`src/rtl/telemetry_deframer.sv`:
```
// telemetry_deframer: hunts a sync byte and collects an 8-byte LE telemetry payload.
// Define TELEMETRY_CHECKSUM_EN to require a trailing sum-mod-256 checksum byte.
module telemetry_deframer #(
  parameter int unsigned CLK_FREQ      = 50_000_000,
  parameter int unsigned BAUD          = 9600,
  parameter logic [7:0]  SYNC_BYTE     = 8'hA5,
  parameter int unsigned TIMEOUT_BYTES = 4
) (
  input  logic        clk,
  input  logic        rst_n,
  input  logic [7:0]  rx_data,
  input  logic        rx_busy,
  output logic [15:0] cpu_freq_mhz,
  output logic [15:0] disk_speed_mbps,
  output logic [15:0] memory_usage,
  output logic [15:0] temperature_c,
  output logic        compute_enable,
  output logic        frame_error,
  output logic [15:0] frames_ok,
  output logic [7:0]  err_count,
  output logic        busy
);

  localparam logic [31:0] TMO_CYC =
    32'(TIMEOUT_BYTES * 10 * CLK_FREQ / BAUD);

`ifdef TELEMETRY_CHECKSUM_EN
  localparam int PW = 64;
  typedef enum logic [2:0] {
    IDLE, PAYLOAD, CHECK, COMMIT, ERROR
  } state_t;
`else
  localparam int PW = 56;
  typedef enum logic [2:0] {
    IDLE, PAYLOAD, COMMIT, ERROR
  } state_t;
`endif

  state_t        state_q;
  logic [2:0]    idx_q;
  logic          prev_busy_q;
  logic [31:0]   tmo_q;
  logic [PW-1:0] pay_q;
  logic [63:0]   frame_d;
  logic          strobe;
  logic          tmo_hit;
  logic          go_commit;
  logic          go_error;
`ifdef TELEMETRY_CHECKSUM_EN
  logic [7:0]    sum_q;
`endif

  assign strobe  = prev_busy_q & ~rx_busy;
  assign tmo_hit = (tmo_q + 32'd1) == TMO_CYC;
  assign busy    = (state_q != IDLE);

  // Without a checksum the last payload byte commits straight off the bus.
`ifdef TELEMETRY_CHECKSUM_EN
  assign frame_d = pay_q;
`else
  assign frame_d = {rx_data, pay_q};
`endif

  always_comb begin
    go_commit = 1'b0;
    go_error  = 1'b0;
    unique case (state_q)
      PAYLOAD: begin
        if (!strobe) begin
          go_error = tmo_hit;
        end else begin
`ifndef TELEMETRY_CHECKSUM_EN
          go_commit = (idx_q == 3'd7);
`endif
        end
      end
`ifdef TELEMETRY_CHECKSUM_EN
      CHECK: begin
        if (strobe) begin
          go_commit = (rx_data == sum_q);
          go_error  = (rx_data != sum_q);
        end else begin
          go_error  = tmo_hit;
        end
      end
`endif
      default: ;
    endcase
  end

  always_ff @(posedge clk or negedge rst_n) begin
    if (!rst_n) begin
      state_q         <= IDLE;
      idx_q           <= '0;
      prev_busy_q     <= 1'b0;
      tmo_q           <= '0;
      pay_q           <= '0;
`ifdef TELEMETRY_CHECKSUM_EN
      sum_q           <= '0;
`endif
      cpu_freq_mhz    <= '0;
      disk_speed_mbps <= '0;
      memory_usage    <= '0;
      temperature_c   <= '0;
      compute_enable  <= 1'b0;
      frame_error     <= 1'b0;
      frames_ok       <= '0;
      err_count       <= '0;
    end else begin
      prev_busy_q    <= rx_busy;
      compute_enable <= go_commit;
      frame_error    <= go_error;
      if (go_commit) begin
        cpu_freq_mhz    <= frame_d[15:0];
        disk_speed_mbps <= frame_d[31:16];
        memory_usage    <= frame_d[47:32];
        temperature_c   <= frame_d[63:48];
        frames_ok       <= frames_ok + 16'd1;
      end
      if (go_error && err_count != 8'hFF) begin
        err_count <= err_count + 8'd1;
      end
      unique case (state_q)
        IDLE: begin
          tmo_q <= '0;
          if (strobe && rx_data == SYNC_BYTE) begin
            state_q <= PAYLOAD;
            idx_q   <= '0;
`ifdef TELEMETRY_CHECKSUM_EN
            sum_q   <= '0;
`endif
          end
        end
        PAYLOAD: begin
          if (go_error) begin
            state_q <= ERROR;
            tmo_q   <= '0;
          end else if (strobe) begin
            tmo_q <= '0;
            idx_q <= idx_q + 3'd1;
            pay_q <= {rx_data, pay_q[PW-1:8]};
`ifdef TELEMETRY_CHECKSUM_EN
            sum_q <= sum_q + rx_data;
            if (idx_q == 3'd7) state_q <= CHECK;
`else
            if (go_commit) state_q <= COMMIT;
`endif
          end else begin
            tmo_q <= tmo_q + 32'd1;
          end
        end
`ifdef TELEMETRY_CHECKSUM_EN
        CHECK: begin
          if (go_commit) begin
            state_q <= COMMIT;
            tmo_q   <= '0;
          end else if (go_error) begin
            state_q <= ERROR;
            tmo_q   <= '0;
          end else begin
            tmo_q <= tmo_q + 32'd1;
          end
        end
`endif
        COMMIT: begin
          state_q <= IDLE;
          tmo_q   <= '0;
        end
        ERROR: begin
          state_q <= IDLE;
          tmo_q   <= '0;
        end
        default: state_q <= IDLE;
      endcase
    end
  end

endmodule

```
`config.mk`:
```
export PLATFORM = asap7
export DESIGN_NAME = telemetry_deframer
export DESIGN_NICKNAME = d
export VERILOG_FILES = /design/src/rtl/telemetry_deframer.sv
export SDC_FILE = /design/constraint.sdc
export NUM_CORES = 1
export LEC_CHECK = 0
export BUFFER_PORTS_ARGS = -buffer_cell BUFx2_ASAP7_75t_R
export CAP_MARGIN = 0
export CORE_MARGIN = 3
export CORE_UTILIZATION = 59
export CORNER = TC
export DETAILED_ROUTE_END_ITERATION = 8
export PLACE_DENSITY = 0.82
export SLEW_MARGIN = 10
export SYNTH_ARGS = -nofsm -noshare
export SYNTH_HDL_FRONTEND = slang
export SYNTH_SLANG_ARGS = --single-unit
```
`constraint.sdc`:
```
# times in ps, capacitances in fF
create_clock -name clk -period 530 [get_ports clk]
set_clock_uncertainty 15 [all_clocks]
set_input_delay 53 -clock clk [delete_from_list [all_inputs] [get_ports clk]]
set_output_delay 53 -clock clk [all_outputs]
set_load 5 [all_outputs]
```
==> flow_summary_export.csv <==
group,metric,value,unit
status,status,"complete, no violations",
worst_setup_path,path_buf_inv,2,
worst_setup_path,worstRegToRegCells,10,
clock_tree,post_cts_resize_count,0,
worst_setup_path,crit_path_start,"tmo_q[3]",
clock_tree,cts-root-buf,"BUFx4",
yosys,ys_types,38,
routing,via_count,8074,
routing,viasPerCell,6.58,
yosys,ys_top_cells_by_area,"DFFASRHQNx1 (55%), NAND2x1 (5.4%), AOI21x1 (5.1%)",
worst_setup_path,cpLargestDelayFamily,"simple AND/OR/NAND/NOR gates",
worst_setup_path,crit_chain,"OR5x2 > BUFx3 > OR4x1 > OR4x1 > AOI221x1 > AND4x2 > NAND2x2 > INVx4 > NOR2x2 > OA211x2",
yosys,synth_most_common_cell,"DFFASRHQNx1",
timing,worst_pin_slew,189,ps
yosys,ys.flop_type,"DFFASRHQNx1",
place,port-buffer-count,101,
clock_tree,h-tree-depth,4,
run,cap_violations,0,
timing,final.period_utilization,97.0,%
place,dp_hpwl,1740,um
global_routing,grt_max_degree,93,
routing,routedWlPerCell,1.93,um
clock_tree,clock-sinks,184,
timing,max_freq,1940,MHz
floorplanning,rows,53,
worst_setup_path,worstSetupStartpointType,"flip-flop",
floorplanning,die_y,20.6,um
routing,drt_pass1_iterations,4,
final_layout,drive_above_1_share,32.1,%
worst_setup_path,r2r_start,"tmo_q[3]",
clock_tree,clk_pin_slew,18,ps
floorplanning,coreArea,208,um2
final_layout,nets,1120,
routing,wl,2370,um
timing,maxSlewViolCount,0,
worst_setup_path,worstPathRequired,593,ps
power_and_ir_drop,power_density,4850,nW/um2
power_and_ir_drop,p_total,0.000731,W
floorplanning,die_area,424,um2
timing,hold_viol,0,
worst_setup_path,max_stage_delay,75,ps
worst_setup_path,path_max_fanout,29,
yosys,ys.warnings.count,1,
final_layout,regArea,69.8,um2
worst_setup_path,cp-end-kind,"flip-flop",
floorplanning,start_util,60.5,%
global_routing,grt_overflow,0,
clock_tree,clock_latency,86,ps
worst_setup_path,path_common_cell,"OR4x1",
worst_setup_path,r2r-end,"tmo_q[21]",
yosys,ys_ff_latch,184,
timing,min_period,514,ps
yosys,ys_seq_area_share,55.5,%
floorplanning,die_w,20.6,um
clock_tree,cts_max_path_buffers,2,
power_and_ir_drop,vdd_drop_max,2.26,mV
worst_setup_path,critPathSlowestCell,"DFFASRHQNx1",
global_routing,track_usage,6.73,%
global_routing,grt_pass1_vias,7249,
timing,rsz0062_at_grt,"false",
routing,dr.first_iter.drc_count,156,
clock_tree,cts_setup_buffers,0,
final_layout,multi_input_area,48.3,um2
power_and_ir_drop,p_leak,108,nW
global_routing,grt_pass1_wl,3780,um
hold_path,hold_class,"in -> async",
clock_tree,numCtsBuffers,17,
routing,drc_errors,0,
yosys,async_reset_ff_share,100,%
timing,fin_hold_ws,11.1,ps
place,gp_congestion,0.543,
worst_setup_path,reg2reg_slack,16,ps
floorplanning,num_io_pins,102,
routing,antenna_left,0,
yosys,synth_top_area_share,55.5,%
yosys,synth_top_area_cell,"DFFASRHQNx1",
worst_setup_path,critical_path_class,"reg -> reg",
yosys,synth_common_cells,"DFFASRHQNx1 (184), INVx1 (108), NAND2x1 (77)",
yosys,synth_area_per_cell,0.157,um2
clock_tree,ctsHoldBuffers,22,
yosys,synthCells,801,
yosys,synth.cell_area,126,um2
final_layout,fillers,1042,
final_layout,area_delta_synth_final,19.7,%
final_layout,antenna_cells,0,
timing,maxSlewHeadroom,40.8,%
timing,setup_violations,0,
clock_tree,tritoncts,"done",
timing,tns,0,ps
worst_setup_path,crit_arrival,577,ps
==> tightest hold or removal path, cell delays in order <==
cell and delay [ps]:
BUFx2 13, BUFx2 16, BUFx2 16, BUFx5 43
==> worst max path at each step <==
stage | slack [ps] | depth (start not counted) | endpoint
after detailed placement | 26 | 10 | tmo_q[21]
final | 16 | 10 | tmo_q[21]
after CTS | 19 | 10 | tmo_q[22]
after global placement | 31 | 11 | tmo_q[21]
after floorplan | 57 | 13 | tmo_q[7]
after global routing | 0.9 | 10 | tmo_q[22]
==> kinds of logic (layout without fill, tap and decap cells) <==
group | count (synthesis) | after routing | synth area share (%)
other cells | 1 | 184 | 0.0348
buf+inv | 145 | 282 | 6.10
simple gates | 286 | 286 | 21.3
compound gates | 163 | 163 | 14.3
flops | 184 | 184 | 55.5
xor+xnor | 22 | 22 | 2.81
==> metrics by stage <==
stage | instances | util (%) | cell area (um2) | setup slack [ps]
after CTS | 1226 | 72.4 | 150 | 19.1
final | 1227 | 72.4 | 151 | 15.8
after global placement | 1173 | 69.0 | 143 | 31.0
after detailed placement | 1173 | 69.0 | 143 | 25.7
after floorplan | 984 | - | 134 | 56.6
after global routing | 1227 | 72.4 | 151 | 0.937
==> flip-flops by register name, summed over array words and instances (netlist names) <==
register	count
disk_speed_mbps	16
temperature_c	16
prev_busy_q	1
compute_enable	1
frames_ok	16
pay_q	56
cpu_freq_mhz	16
err_count	8
idx_q	3
frame_error	1
tmo_q	32
state_q	2
memory_usage	16
==> metal layers <==
layer / vias up / global-route usage [%] / routed length (um)
M1: 3028 / - / -
M2: 4480 / 14.4 / 807
M3: 470 / 14.3 / 1260
M4: 96 / 2.20 / 218
M5: 0 / 1.75 / 87
M6: 0 / 0 / 0
M7: - / 0 / 0
==> placed cells by master, fill, tap and decap left out, drive strengths merged, types with 16 or more instances in the layout <==
master / Yosys / layout
DFFASRHQN: 184 / 184
BUF: 35 / 161
AND3: 24 / 24
AO21: 27 / 27
OR2: 16 / 16
OR4: 21 / 21
AND2: 73 / 73
OR3: 26 / 26
NOR2: 21 / 21
XNOR2: 19 / 19
NAND2: 78 / 78
TIEHI: 1 / 184
INV: 110 / 118
OA21: 58 / 58
AOI21: 55 / 55
==> cell type report <==
class                   instances  area share [%]
clock buffers                  20            2.52
clock inverters                11            1.14
inverters                     110            3.25
multi-input cells             471            32.1
flip-flops and latches        184            46.3
well taps                     106            2.05
tie cells                     184            5.35
repair buffers                141            7.29
==> power by group <==
part | leakage (nW) | switching (W) | internal [W]
registers | 33.1 | 0.00000936 | 0.000326
clock network | 6.91 | 0.000158 | 0.000158
logic | 68.2 | 0.0000516 | 0.0000276
total | 108 | 0.000218 | 0.000512
Power figures use the tool's default switching activity.
